`src/rtl/addr_trans_pkg.sv`:
```
// Shared types and DMW helpers for the multi-channel address translation unit.
// Optional page-mapped path is enabled by defining ADDR_TRANS_PGMAP_EN.
package addr_trans_pkg;

    typedef enum logic [1:0] {
        IDLE     = 2'd0,
        TLB_REQ  = 2'd1,
        TLB_WAIT = 2'd2,
        RESP     = 2'd3
    } ch_state_e;

    typedef enum logic {
        DIRECT = 1'b0,
        MAPPED = 1'b1
    } mode_e;

    localparam int DMW_VSEG_HI = 31;
    localparam int DMW_VSEG_LO = 29;
    localparam int DMW_PSEG_HI = 27;
    localparam int DMW_PSEG_LO = 25;
    localparam int DMW_MAT_HI  = 5;
    localparam int DMW_MAT_LO  = 4;
    localparam int DMW_PLV3    = 3;
    localparam int DMW_PLV0    = 0;

    // Privilege levels 1 and 2 can never use a direct-map window.
    function automatic logic dmw_match(input logic [31:0] vaddr,
                                       input logic [31:0] dmw,
                                       input logic [1:0]  plv);
        logic plv_ok;
        case (plv)
            2'd0:    plv_ok = dmw[DMW_PLV0];
            2'd3:    plv_ok = dmw[DMW_PLV3];
            default: plv_ok = 1'b0;
        endcase
        return plv_ok && (vaddr[31:29] == dmw[DMW_VSEG_HI:DMW_VSEG_LO]);
    endfunction

endpackage

```
`src/rtl/addr_trans_ch.sv`:
```
// One translation channel: request FSM, held request, direct/DMW result and response registers.
// TLB_REQ/TLB_WAIT handling exists only when ADDR_TRANS_PGMAP_EN is defined.
module addr_trans_ch
    import addr_trans_pkg::*;
#(
    parameter int PG_W = 12
) (
    input  logic             clk,
    input  logic             reset,
    input  logic             csr_da,
    input  logic             csr_pg,
    input  logic [1:0]       csr_plv,
    input  logic [31:0]      csr_dmw0,
    input  logic [31:0]      csr_dmw1,
    input  logic [1:0]       csr_dat,
    input  logic             req_valid,
    output logic             req_ready,
    input  logic [31:0]      req_vaddr,
    output logic             rsp_valid,
    input  logic             rsp_ready,
    output logic [31:0]      rsp_paddr,
    output logic             rsp_uncached,
    output logic             rsp_fault,
    output logic             tlb_pend,
    output logic [31-PG_W:0] tlb_vpn,
    input  logic             tlb_grant,
    input  logic             tlb_done,
    input  logic             tlb_hit,
    input  logic [31-PG_W:0] tlb_ppn,
    input  logic [1:0]       tlb_mat
);

    ch_state_e   state;
    mode_e       acc_mode;
    logic        accept;
    logic        fast_done;
    logic [31:0] fast_paddr;
    logic        fast_uncached;
    logic        fast_fault;

    assign req_ready = (state == IDLE) || ((state == RESP) && rsp_ready);
    assign rsp_valid = (state == RESP);
    assign accept    = req_valid && req_ready;
    assign acc_mode  = (!csr_da && csr_pg) ? MAPPED : DIRECT;

    // Result for anything resolvable without the TLB, evaluated on the accept cycle.
    always_comb begin
        fast_done     = 1'b1;
        fast_paddr    = req_vaddr;
        fast_uncached = (csr_dat == 2'b00);
        fast_fault    = 1'b0;
        if (acc_mode == MAPPED) begin
            if (dmw_match(req_vaddr, csr_dmw0, csr_plv)) begin
                fast_paddr    = {csr_dmw0[DMW_PSEG_HI:DMW_PSEG_LO], req_vaddr[28:0]};
                fast_uncached = (csr_dmw0[DMW_MAT_HI:DMW_MAT_LO] == 2'b00);
            end else if (dmw_match(req_vaddr, csr_dmw1, csr_plv)) begin
                fast_paddr    = {csr_dmw1[DMW_PSEG_HI:DMW_PSEG_LO], req_vaddr[28:0]};
                fast_uncached = (csr_dmw1[DMW_MAT_HI:DMW_MAT_LO] == 2'b00);
            end else begin
                fast_paddr    = '0;
                fast_uncached = 1'b0;
                fast_fault    = 1'b1;
`ifdef ADDR_TRANS_PGMAP_EN
                fast_done     = 1'b0;
`endif
            end
        end
    end

`ifdef ADDR_TRANS_PGMAP_EN
    logic [31:0] vaddr_p0;

    always_ff @(posedge clk) begin
        if (accept) begin
            vaddr_p0 <= req_vaddr;
        end
    end

    assign tlb_pend = (state == TLB_REQ);
    assign tlb_vpn  = vaddr_p0[31:PG_W];
`else
    logic unused_tlb;

    assign tlb_pend   = 1'b0;
    assign tlb_vpn    = '0;
    assign unused_tlb = ^{tlb_grant, tlb_done, tlb_hit, tlb_ppn, tlb_mat};
`endif

    always_ff @(posedge clk or negedge reset) begin
        if (!reset) begin
            state        <= IDLE;
            rsp_paddr    <= '0;
            rsp_uncached <= 1'b0;
            rsp_fault    <= 1'b0;
        end else begin
            case (state)
                IDLE, RESP: begin
                    if (accept) begin
                        if (fast_done) begin
                            state        <= RESP;
                            rsp_paddr    <= fast_paddr;
                            rsp_uncached <= fast_uncached;
                            rsp_fault    <= fast_fault;
                        end
`ifdef ADDR_TRANS_PGMAP_EN
                        else begin
                            state <= TLB_REQ;
                        end
`endif
                    end else if ((state == RESP) && rsp_ready) begin
                        state <= IDLE;
                    end
                end
`ifdef ADDR_TRANS_PGMAP_EN
                TLB_REQ: begin
                    if (tlb_grant) begin
                        state <= TLB_WAIT;
                    end
                end
                TLB_WAIT: begin
                    if (tlb_done) begin
                        state        <= RESP;
                        rsp_paddr    <= tlb_hit ? {tlb_ppn, vaddr_p0[PG_W-1:0]} : '0;
                        rsp_uncached <= tlb_hit && (tlb_mat == 2'b00);
                        rsp_fault    <= !tlb_hit;
                    end
                end
`endif
                default: state <= IDLE;
            endcase
        end
    end

endmodule

```
`src/rtl/addr_trans_mc.sv`:
```
// Multi-channel address translation top: channel array, TLB round-robin arbiter, outstanding query.
// Define ADDR_TRANS_PGMAP_EN to build the page-mapped TLB path; otherwise DMW misses fault.
module addr_trans_mc
    import addr_trans_pkg::*;
#(
    parameter  int NUM_CH = 2,
    parameter  int PG_W   = 12,
    localparam int CH_W   = (NUM_CH > 1) ? $clog2(NUM_CH) : 1,
    localparam int VPN_W  = 32 - PG_W
) (
    input  logic                clk,
    input  logic                reset,
    input  logic                csr_da,
    input  logic                csr_pg,
    input  logic [1:0]          csr_plv,
    input  logic [31:0]         csr_dmw0,
    input  logic [31:0]         csr_dmw1,
    input  logic [NUM_CH*2-1:0] csr_dat,
    input  logic [NUM_CH-1:0]   req_valid,
    output logic [NUM_CH-1:0]   req_ready,
    input  logic [NUM_CH*32-1:0] req_vaddr,
    output logic [NUM_CH-1:0]   rsp_valid,
    input  logic [NUM_CH-1:0]   rsp_ready,
    output logic [NUM_CH*32-1:0] rsp_paddr,
    output logic [NUM_CH-1:0]   rsp_uncached,
    output logic [NUM_CH-1:0]   rsp_fault,
    output logic                tlb_req_valid,
    input  logic                tlb_req_ready,
    output logic [VPN_W-1:0]    tlb_req_vpn,
    output logic [CH_W-1:0]     tlb_req_ch,
    input  logic                tlb_rsp_valid,
    input  logic                tlb_rsp_hit,
    input  logic [VPN_W-1:0]    tlb_rsp_ppn,
    input  logic [1:0]          tlb_rsp_mat
);

    logic [NUM_CH-1:0]             ch_pend;
    logic [NUM_CH-1:0][VPN_W-1:0]  ch_vpn;
    logic [NUM_CH-1:0]             ch_grant;
    logic [NUM_CH-1:0]             ch_done;

    for (genvar i = 0; i < NUM_CH; i++) begin : g_ch
        addr_trans_ch #(
            .PG_W(PG_W)
        ) u_ch (
            .clk          (clk),
            .reset        (reset),
            .csr_da       (csr_da),
            .csr_pg       (csr_pg),
            .csr_plv      (csr_plv),
            .csr_dmw0     (csr_dmw0),
            .csr_dmw1     (csr_dmw1),
            .csr_dat      (csr_dat[2*i +: 2]),
            .req_valid    (req_valid[i]),
            .req_ready    (req_ready[i]),
            .req_vaddr    (req_vaddr[32*i +: 32]),
            .rsp_valid    (rsp_valid[i]),
            .rsp_ready    (rsp_ready[i]),
            .rsp_paddr    (rsp_paddr[32*i +: 32]),
            .rsp_uncached (rsp_uncached[i]),
            .rsp_fault    (rsp_fault[i]),
            .tlb_pend     (ch_pend[i]),
            .tlb_vpn      (ch_vpn[i]),
            .tlb_grant    (ch_grant[i]),
            .tlb_done     (ch_done[i]),
            .tlb_hit      (tlb_rsp_hit),
            .tlb_ppn      (tlb_rsp_ppn),
            .tlb_mat      (tlb_rsp_mat)
        );
    end

`ifdef ADDR_TRANS_PGMAP_EN
    logic [CH_W-1:0] rr_ptr;
    logic [CH_W-1:0] lock_ch;
    logic [CH_W-1:0] out_ch;
    logic [CH_W-1:0] pick_ch;
    logic [CH_W-1:0] pick_idx;
    logic [CH_W-1:0] sel_ch;
    logic [CH_W-1:0] rr_next;
    logic            lock_vld;
    logic            outstanding;
    logic            pick_vld;
    logic            grant;

    // Scan from the far end back to rr_ptr so the nearest pending channel wins.
    always_comb begin
        pick_vld = 1'b0;
        pick_ch  = '0;
        pick_idx = '0;
        for (int k = NUM_CH - 1; k >= 0; k--) begin
            pick_idx = CH_W'((int'(rr_ptr) + k) % NUM_CH);
            if (ch_pend[pick_idx]) begin
                pick_vld = 1'b1;
                pick_ch  = pick_idx;
            end
        end
    end

    // A presented but unaccepted query is locked so valid/vpn/ch stay stable.
    assign sel_ch        = lock_vld ? lock_ch : pick_ch;
    assign tlb_req_valid = !outstanding && (lock_vld || pick_vld);
    assign tlb_req_ch    = tlb_req_valid ? sel_ch : '0;
    assign tlb_req_vpn   = tlb_req_valid ? ch_vpn[sel_ch] : '0;
    assign grant         = tlb_req_valid && tlb_req_ready;
    assign rr_next       = (sel_ch == CH_W'(NUM_CH - 1)) ? '0 : sel_ch + 1'b1;

    always_comb begin
        ch_grant = '0;
        ch_done  = '0;
        for (int i = 0; i < NUM_CH; i++) begin
            ch_grant[i] = grant && (sel_ch == CH_W'(i));
            ch_done[i]  = tlb_rsp_valid && outstanding && (out_ch == CH_W'(i));
        end
    end

    always_ff @(posedge clk or negedge reset) begin
        if (!reset) begin
            rr_ptr      <= '0;
            lock_vld    <= 1'b0;
            lock_ch     <= '0;
            outstanding <= 1'b0;
            out_ch      <= '0;
        end else begin
            if (grant) begin
                outstanding <= 1'b1;
                out_ch      <= sel_ch;
                lock_vld    <= 1'b0;
                rr_ptr      <= rr_next;
            end else if (tlb_req_valid) begin
                lock_vld <= 1'b1;
                lock_ch  <= sel_ch;
            end
            if (tlb_rsp_valid && outstanding) begin
                outstanding <= 1'b0;
            end
        end
    end
`else
    logic unused_tlb;

    assign tlb_req_valid = 1'b0;
    assign tlb_req_vpn   = '0;
    assign tlb_req_ch    = '0;
    assign ch_grant      = '0;
    assign ch_done       = '0;
    assign unused_tlb    = ^{tlb_req_ready, tlb_rsp_valid, tlb_rsp_hit, tlb_rsp_ppn,
                             tlb_rsp_mat, ch_pend, ch_vpn};
`endif

endmodule

```
`config.mk`:
```
export PLATFORM = ihp-sg13g2
export DESIGN_NAME = addr_trans_mc
export DESIGN_NICKNAME = d
export VERILOG_FILES = /design/src/rtl/addr_trans_pkg.sv /design/src/rtl/addr_trans_ch.sv /design/src/rtl/addr_trans_mc.sv
export SDC_FILE = /design/constraint.sdc
export NUM_CORES = 1
export LEC_CHECK = 0
export ABC_AREA = 1
export ABC_CLOCK_PERIOD_IN_PS = 1350
export BUFFER_PORTS_ARGS = -buffer_cell sg13g2_buf_1
export CORE_MARGIN = 20
export CORE_UTILIZATION = 42
export CTS_CLUSTER_DIAMETER = 200
export DETAILED_ROUTE_END_ITERATION = 8
export PLACE_DENSITY_LB_ADDON = 0.1
export SKIP_LAST_GASP = 1
export SLEW_MARGIN = 20
export SYNTH_ARGS = -nofsm -noshare
export SYNTH_HDL_FRONTEND = slang
export SYNTH_SLANG_ARGS = --single-unit
```
`constraint.sdc`:
```
create_clock -name clk -period 1.35 [get_ports clk]
set_clock_uncertainty 0.1 [all_clocks]
set_input_delay 0.0675 -clock clk [delete_from_list [all_inputs] [get_ports clk]]
set_output_delay 0.0675 -clock clk [all_outputs]
set_load 0.03 [all_outputs]
```
-- Word-level counts from Yosys, hierarchy flattened
Index checks and enable logic that the tools add are counted.
- bits in registers: 72
- memories kept: 0
- ROM bits: 0
- RAM bits: 0
- logic and storage cells: 72
- input bits: 167
- latch bits: 0
- shifts and indexed selects: 0
- add/subtract/negate cells: 0
- bitwise gates (word level): 0
- magnitude comparators: 0
- eq/ne operators: 9
- multipliers: 0
- div/mod/pow operators: 0
- reduce and logical (&&, ||, !) cells: 23
- muxes and demuxes: 32
- operators with widths (operator ; count):
    2-to-1 mux 32 bit ; 6
    2-to-1 mux 1 bit ; 18
    logical NOT 2 bit ; 7
    equality test 3 bit ; 4
    2-to-1 mux 2 bit ; 6
    logical AND 1 bit ; 9
    equality test 2 bit (second input constant) ; 3
    inequality test 3 x 1 -> 1 bit (second input constant) ; 2
    one-hot mux 1 bit (2 select lines) ; 2
    AND reduction 2 bit ; 2
    OR reduction 2 bit ; 2
    logical OR 1 bit ; 2
    logical NOT 1 bit ; 1

-- Longest topological paths before layout
Gate-level depths: netlist of the first run.
- depth after elaboration: 11
- mapped depth: 9
- gate-level depth less buffers: 9

-- By module
Synthesis of the first run repeated with hierarchy kept, for this count alone.
- cells, all modules: 459
- area, all modules: 6727.7 µm²
- by module, submodules not included (module ; area an instance (µm²) ; instances ; cells an instance):
    addr_trans_ch ; 3280.4 ; 2 ; 218
    addr_trans_mc ; 166.9 ; 1 ; 23

-- Worst setup path after synthesis of the first run
No wires, ideal clock.
- path kind: reg2reg
- start: reg g_ch[0].u_ch.state[0]
- end: reg g_ch[0].u_ch.rsp_paddr[19]
- data arrival time: 0.752 ns
- slack: 0.370 ns
- stages on the path, launching flop included: 8
- library setup time: 0.127 ns
- path buffers: 1
- data required time: 1.123 ns
- clock period less this slack: 0.980 ns
- cell sequence: dfrbpq_1 -> inv_1 -> nor2_1 -> nor2_2 -> inv_1 -> buf_1 -> nand2_1 -> o21ai_1
- word-level cells in the longest chain between the ends: 5
- elaborated cells on any way between the ends: 7
- those cells by class: 1 x eq/ne; 6 x reduce/logical
- RTL lines (item ; RTL line ; RTL):
    start, declared ; addr_trans_ch.sv:33 ; ch_state_e state;
    start signal, assigned ; addr_trans_ch.sv:91 ; state <= IDLE;
    start signal, assigned ; addr_trans_ch.sv:100 ; state <= RESP;
    start signal, assigned ; addr_trans_ch.sv:111 ; state <= IDLE;
    equality test 2 bit ; addr_trans_ch.sv:41, addr_trans_ch.sv:96 ;
    logical AND 1 bit ; addr_trans_ch.sv:41 ; assign req_ready = (state == IDLE) || ((state == RESP) && rsp_ready);
    logical OR 1 bit ; addr_trans_ch.sv:41 ;
    logical AND 1 bit ; addr_trans_ch.sv:43 ; assign accept = req_valid && req_ready;
    AND reduction 2 bit (no line) (*) ; - ;
    end signal, assigned ; addr_trans_ch.sv:101 ; rsp_paddr <= fast_paddr;
    end, declared ; addr_trans_ch.sv:21 ; output logic [31:0] rsp_paddr,
Mark *: on every way between the ends. The rest lies on a longest branch, timed or not.
A chain may end at the register's enable or synchronous reset.

-- Worst setup path in the final report of the first run
- start: reg g_ch[0].u_ch.state[0]
- end: reg g_ch[0].u_ch.rsp_paddr[29]
The elaborated chain is that of the path after synthesis.

==> flow_metrics.env, run 1 <==
export IMPL_area_growth_pct=46.7
export IMPL_hp_class="in -> reg"
export IMPL_power_leakage_nw=407
export IMPL_synth_distinct_cells=23
export IMPL_design_power_total_mw=5.80
export IMPL_grt_setup_unrepaired="true"
export IMPL_drt_metal2_wl_um=9460
export IMPL_period_needed_ns=1.26
export IMPL_portBuffers=169
export IMPL_dp_cells=624
export IMPL_critPathLaunchType="flop"
export IMPL_violations="max-fanout violations"
export IMPL_taps=0
export IMPL_clk_latency_ns=0.32
export IMPL_max_freq_mhz=792
export IMPL_fin_ws_ns=0.0874
export IMPL_start_util_pct=43.3
export IMPL_slew_headroom_pct=89.9
export IMPL_antenna_found_initial=0
export IMPL_dp_hpwl_um=13200
export IMPL_drv_fanout=1
export IMPL_metal4_wirelength_um=433
export IMPL_grt_max_degree=17
export IMPL_cpPeakStageDelay_ns=0.38
export IMPL_placeableCoreArea_mm2=0.0150
export IMPL_worst_endpoint_required_ns=1.46
export IMPL_vias=3569
export IMPL_ys_seq_elements=70
export IMPL_p_seq_share_pct=55.7
export IMPL_dieArea_mm2=0.0270
export IMPL_combPwrFrac_pct=18.7
export IMPL_power_density_mw_per_mm2=609
export IMPL_cp_end_kind="flop"
export IMPL_preCtsSetupSlack_ns=0.129
export IMPL_wire_per_inst_um=23.5
export IMPL_ys_seq_area_share_pct=52.8
export IMPL_max_cap_violations=0
export IMPL_swShare_pct=23.0
export IMPL_r2r_cells=9
export IMPL_ir_drop_uv=11900
export IMPL_period_share_pct=93.5
export IMPL_fin_area_mm2=0.00952
export IMPL_whs_path_depth=5
export IMPL_finalHoldViolCount=0
export IMPL_grt_usage_pct=8.52
export IMPL_die_y_um=164
export IMPL_clkPwrFrac_pct=25.6
export IMPL_finalSetupTns_ns=0
export IMPL_syn_area_mm2=0.00649
export IMPL_row_count=32
export IMPL_setup_violations_final=0
export IMPL_place_area_mm2=0.00780
export IMPL_arrival_ns=1.37
export IMPL_syn_area_per_cell_um2=15.1
export IMPL_final_instance_count_excl_fill=728
export IMPL_cts_tree="done"
export IMPL_finish_utilization_pct=63.6
export IMPL_post_route_drc_count=0
export IMPL_cp_slowest_cell="dlygate4sd3_1"
export IMPL_grt_pass1_vias=3781
export IMPL_tightest_slew_ns=0.253
export IMPL_crit_fanout=6
export IMPL_wl_metal3_um=7190
export IMPL_p_sw_mw=1.33
export IMPL_grt_overflow_total=0
export IMPL_slew_violations=0
export IMPL_clockRootBuffer="buf_4"
export IMPL_numCtsBuffers=17
export IMPL_h_tree_depth=4
export IMPL_hold_worst_slack_ns=0.0215
export IMPL_worstPathCellList="inv_1 -> nor2_1 -> nor2_2 -> inv_1 -> buf_8 -> a21oi_1 -> nand2_1 -> dlygate4sd3_1 -> nand2_1"
export IMPL_synthCells=431
export IMPL_synth_warnings=1
export IMPL_routed_wl_um=17100
export IMPL_antenna_cells=0
export IMPL_crit_type="reg -> reg"
export IMPL_gp_congestion=0.548
export IMPL_grt_pass1_wl_um=25700
export IMPL_highest_layer="Metal4"
export IMPL_clkSinkCount=70
export IMPL_fillerInstances=781
export IMPL_clkSlewWorstSetupHoldPaths_ns=0.03
export IMPL_status="complete, but fails checks"
export IMPL_first_pass_iters=4
export IMPL_design_portCount=261
export IMPL_drt_antenna_violating_nets=0
export IMPL_die_w_um=164
export IMPL_via_per_inst=4.90
export IMPL_layout_drive_gt1_share_pct=4.67
export IMPL_clk_path_buf_depth=2
export IMPL_first_iter_violations=200
export IMPL_fin_nets=887
export IMPL_intPower_mw=4.47
[per-layer routing]
metal | up-vias | GRT usage [%]
Metal5 | - | 0
Metal4 | 0 | 0.204
Metal3 | 70 | 12.7
Metal2 | 1526 | 22.3
Metal1 | 1973 | -
[worst paths after layout]
check | from | endpoint | slack, ns
worst min register to register | g_ch[1].u_ch.rsp_paddr[5]$_DFFE_PN0P_ | g_ch[1].u_ch.rsp_paddr[5]$_DFFE_PN0P_ | 0.19
worst max register to register | g_ch[0].u_ch.state[0]$_DFFE_PN0P_ | g_ch[0].u_ch.rsp_paddr[29]$_DFFE_PN0P_ | 0.09
min in group asynchronous | reset | g_ch[0].u_ch.rsp_paddr[19]$_DFFE_PN0P_ | 0.33
max in group asynchronous | reset | g_ch[1].u_ch.rsp_uncached$_DFFE_PN0P_ | 0.53
worst min-delay path | req_valid[1] | g_ch[1].u_ch.rsp_paddr[20]$_DFFE_PN0P_ | 0.02
worst max-delay path | g_ch[0].u_ch.state[0]$_DFFE_PN0P_ | g_ch[0].u_ch.rsp_paddr[29]$_DFFE_PN0P_ | 0.09
[power by group through the flow]
stage | clock network (mW) | logic [mW] | registers (mW)
after CTS | 1.52 | 1.09 | 3.23
after floorplan | 0 | 0.376 | 3.48
after global routing | 1.62 | 1.18 | 3.25
after global placement | 0 | 0.936 | 3.25
final | 1.49 | 1.09 | 3.23
after detailed placement | 0 | 0.947 | 3.25
[cell type report]
cell class,count,area (um^2),share of cell area (%)
clock inverter,10,54.4,0.572
inverter,18,102,1.07
multi-input combinational,291,2440,25.6
sequential,70,3430,36.0
timing repair buffer,300,2950,31.0
clock buffer,17,392,4.12
tie,22,160,1.68
[cell families (layout without fill, tap and decap cells)]
| group | Yosys count | in the layout | share of synthesized area (%) |
|---|---|---|---|
| and+or+nand+nor | 255 | 255 | 31.1 |
| DFF | 70 | 70 | 52.8 |
| buffers and inverters | 69 | 345 | 9.53 |
| AOI/OAI and AO/OA | 20 | 20 | 2.82 |
| xor gates and xnor gates | 16 | 16 | 3.58 |
| other | 1 | 22 | 0.112 |
[synthesized netlist by cell type]
master,instances,area (um^2)
a22oi_1,1,10.8
or2_1,1,9.07
o21ai_1,12,109
nand2_2,2,21.8
buf_8,8,189
buf_2,1,9.07
inv_2,2,14.5
nor2b_1,9,81.6
nand2_1,154,1120
a21oi_1,7,63.5
xor2_1,8,116
inv_1,16,87.1
nor2_1,11,79.8
xnor2_1,8,116
nor3_1,6,54.4
buf_1,40,290
nand2b_1,1,9.07
nand3_1,67,608
buf_4,2,29.0
tielo,1,7.26
and2_1,2,18.1
nor2_2,2,21.8
dfrbpq_1,70,3430
[what timing repair did]
item | in CTS | in global routing
endpoints found under the hold margin | 74 | 0
setup buffers | 0 | 0
gates resized for setup | 0 | 3
hold buffers | 77 | 0
setup endpoints to repair | 0 | 5
[placed cells by master (no fill, tap or decap), drive strengths merged]
master,count
nor2b,9
nand2b,1
o21ai,12
and2,2
nand3,67
nor2,13
or2,1
inv,28
buf,240
dlygate4sd3,77
xor2,8
nand2,156
tielo,22
nor3,6
dfrbpq,70
xnor2,8
a22oi,1
a21oi,7
[sequential cells by signal, summed over array words and instances, names as in the netlist]
| name | count |
|---|---|
| g_ch.u_ch.rsp_fault | 2 |
| g_ch.u_ch.rsp_paddr | 64 |
| g_ch.u_ch.state | 2 |
| g_ch.u_ch.rsp_uncached | 2 |
[critical path, delay by kind of cell, from the launching register on]
family | cells | cell delay, ns
AOI/OAI and AO/OA | 1 | 0.07
and+or+nand+nor | 4 | 0.20
buffers and inverters | 4 | 0.60
DFF | 1 | 0.18
Note: power is estimated with default switching activity, not from simulation.
==> run 2: changes to the inputs <==
--- a/config.mk
+++ b/config.mk
@@ -10,6 +10,7 @@
 export BUFFER_PORTS_ARGS = -buffer_cell sg13g2_buf_1
 export CORE_MARGIN = 20
 export CORE_UTILIZATION = 42
+export CTS_BUF_LIST = sg13g2_buf_8
 export CTS_CLUSTER_DIAMETER = 200
 export DETAILED_ROUTE_END_ITERATION = 8
 export PLACE_DENSITY_LB_ADDON = 0.1
==> flow_metrics.env, run 2 (synthesized netlist as in run 1, its figures left out) <==
export IMPL_status="complete, but fails checks"
export IMPL_violations="max-fanout violations"
export IMPL_period_share_pct=88.4
export IMPL_crit_fanout=8
export IMPL_cts_tree="done"
export IMPL_worst_endpoint_required_ns=1.33
export IMPL_grt_usage_pct=8.28
export IMPL_final_instance_count_excl_fill=712
export IMPL_swShare_pct=22.9
export IMPL_gp_congestion=0.548
export IMPL_clkSinkCount=70
export IMPL_finalHoldViolCount=0
export IMPL_area_growth_pct=42.5
export IMPL_fin_nets=871
export IMPL_max_freq_mhz=838
export IMPL_cts_resized=0
export IMPL_largest_register_ffs=64
export IMPL_path_delay_family="buffers and inverters"
export IMPL_via_per_inst=4.89
export IMPL_drv_fanout=1
export IMPL_arrival_ns=1.18
export IMPL_post_route_drc_count=0
export IMPL_wire_per_inst_um=23.2
export IMPL_antenna_cells=0
export IMPL_layout_drive_gt1_share_pct=4.49
export IMPL_fin_ws_ns=0.157
export IMPL_clkPwrFrac_pct=26.1
export IMPL_routed_wl_um=16500
export IMPL_cpMostUsedCell="buf_1"
export IMPL_fin_area_mm2=0.00925
export IMPL_r2r_slack_ns=0.23
export IMPL_first_iter_violations=163
export IMPL_grt_setup_unrepaired="false"
export IMPL_grt_pass1_wl_um=25000
export IMPL_dieArea_mm2=0.0270
export IMPL_finish_utilization_pct=61.8
export IMPL_grt_pass1_vias=3680
export IMPL_hp_start="csr_dmw1[26]"
export IMPL_numCtsBuffers=17
export IMPL_r2r_cells=7
export IMPL_clk_latency_ns=0.22
export IMPL_portBuffers=169
export IMPL_grtUsagemetal2_pct=21.6
export IMPL_period_needed_ns=1.19
export IMPL_antenna_found_initial=0
export IMPL_critPathLaunchType="input port"
export IMPL_cpPeakStageDelay_ns=0.35
export IMPL_worstPathCellList="dlygate4sd3_1 -> buf_1 -> inv_1 -> nor2_2 -> buf_1 -> buf_1 -> nand2_1 -> o21ai_1"
export IMPL_finalSetupTns_ns=0
export IMPL_grt_max_degree=17
export IMPL_tightest_slew_ns=0.247
export IMPL_cp_end_kind="flop"
export IMPL_combPwrFrac_pct=18.1
export IMPL_slew_violations=0
export IMPL_grt_overflow_total=0
export IMPL_critPathBufInv=5
export IMPL_dp_cells=624
export IMPL_design_portCount=261
export IMPL_dp_hpwl_um=13200
export IMPL_power_leakage_nw=414
export IMPL_start_util_pct=43.3
export IMPL_regMostFlops="g_ch.u_ch.rsp_paddr"
export IMPL_p_seq_share_pct=55.8
export IMPL_whs_endpoint="g_ch[0].u_ch.rsp_paddr[30]$_DFFE_PN0P_"
export IMPL_use_metal4_pct=0
export IMPL_busiest_layer="Metal2"
export IMPL_drt_antenna_violating_nets=0
export IMPL_p_sw_mw=1.32
export IMPL_placeableCoreArea_mm2=0.0150
export IMPL_final_common_cell="buf_1"
export IMPL_clk_path_buf_depth=2
export IMPL_whs_path_depth=5
export IMPL_cts_setup_buffers=0
export IMPL_final_cell_mix="buf_1, nand2_1, dfrbpq_1, nand3_1, dlygate4sd3_1"
export IMPL_clockRootBuffer="buf_8"
export IMPL_row_count=32
export IMPL_max_cap_violations=0
export IMPL_first_pass_iters=4
export IMPL_taps=0
export IMPL_preCtsSetupSlack_ns=0.129
export IMPL_place_area_mm2=0.00780
export IMPL_intPower_mw=4.46
export IMPL_rr_startpoint="g_ch[0].u_ch.state[0]$_DFFE_PN0P_"
export IMPL_power_density_mw_per_mm2=625
export IMPL_vias=3481
export IMPL_hp_class="in -> reg"
export IMPL_setup_violations_final=0
export IMPL_cp_slowest_cell="dlygate4sd3_1"
export IMPL_die_y_um=164
export IMPL_crit_type="in -> reg"
export IMPL_die_w_um=164
export IMPL_ir_drop_uv=10400
export IMPL_clkSlewWorstSetupHoldPaths_ns=0.03
export IMPL_fillerInstances=819
export IMPL_h_tree_depth=4
export IMPL_reg2reg_to="g_ch[0].u_ch.rsp_paddr[23]$_DFFE_PN0P_"
export IMPL_grt_use_metal3_pct=12.6
export IMPL_slew_headroom_pct=90.1
## run 2: changes by cell type in the layout (fill, tap and decap cells not counted)
cell	change
buf_1	+2
buf_2	-1
dlygate4sd3_1	-16
buf_4	-1
## run 2: per-stage QoR
stage               hold slack [ns]  total power [mW]
detailed placement            0.132              4.20
CTS                          0.0132              5.83
global route                 0.0167              6.04
floorplan                    0.0645              3.86
finish                       0.0292              5.79
global placement              0.132              4.18
## run 2: timing repair
action | 4_1_cts | 5_1_grt
setup endpoints to repair | 0 | 0
hold endpoints to repair | 60 | 0
hold buffers | 61 | 0
## run 2: final cells by class
cell class	count	area, um^2	share of cell area (%)
Sequential cell	70	3430	37.1
Timing Repair Buffer	284	2670	28.9
Multi-Input combinational cell	291	2440	26.3
Clock buffer	17	401	4.33
Tie cell	22	160	1.73
Inverter	18	102	1.10
Clock inverter	10	54.4	0.588
## run 2: worst register-to-register path: stages, from the launching register on
cell	delay (ns)
dfrbpq_1	0.18
inv_1	0.03
nor2_1	0.04
nor2_2	0.06
buf_1	0.17
buf_1	0.20
nand2_1	0.09
o21ai_1	0.12
## run 2: how the worst max path moves through the flow
| stage | start | end | slack (ns) | cells past startpoint |
|---|---|---|---|---|
| 6_report | req_valid[0] | g_ch[0].u_ch.rsp_paddr[23]$_DFFE_PN0P_ | 0.16 | 8 |
| 5_1_grt | rsp_ready[1] | g_ch[1].u_ch.rsp_paddr[4]$_DFFE_PN0P_ | 0.06 | 9 |
| 4_1_cts | req_valid[0] | g_ch[0].u_ch.rsp_paddr[21]$_DFFE_PN0P_ | 0.16 | 8 |
| 2_1_floorplan | g_ch[0].u_ch.state[0]$_DFFE_PN0P_ | g_ch[0].u_ch.rsp_paddr[19]$_DFFE_PN0P_ | 0.37 | 7 |
| 3_3_place_gp | csr_dmw0[31] | g_ch[0].u_ch.rsp_paddr[11]$_DFFE_PN0P_ | 0.14 | 9 |
| 3_5_place_dp | csr_dmw0[31] | g_ch[0].u_ch.rsp_paddr[11]$_DFFE_PN0P_ | 0.13 | 9 |
## run 2: power groups by stage
| stage | sequential, mW | combinational, mW | clock (mW) |
|---|---|---|---|
| 2_1_floorplan | 3.48 | 0.376 | 0 |
| 4_1_cts | 3.23 | 1.05 | 1.54 |
| 3_3_place_gp | 3.25 | 0.936 | 0 |
| 3_5_place_dp | 3.25 | 0.947 | 0 |
| 5_1_grt | 3.25 | 1.14 | 1.64 |
| 6_report | 3.23 | 1.04 | 1.51 |
## run 2: layer usage
metal   part of all wire [%]  wire length (um)  vias to the layer above
Metal5                 0.085                14                        -
Metal1                     -                 -                     1940
Metal3                    43              7160                       50
Metal4                   1.7               284                        2
Metal2                    55              9070                     1489
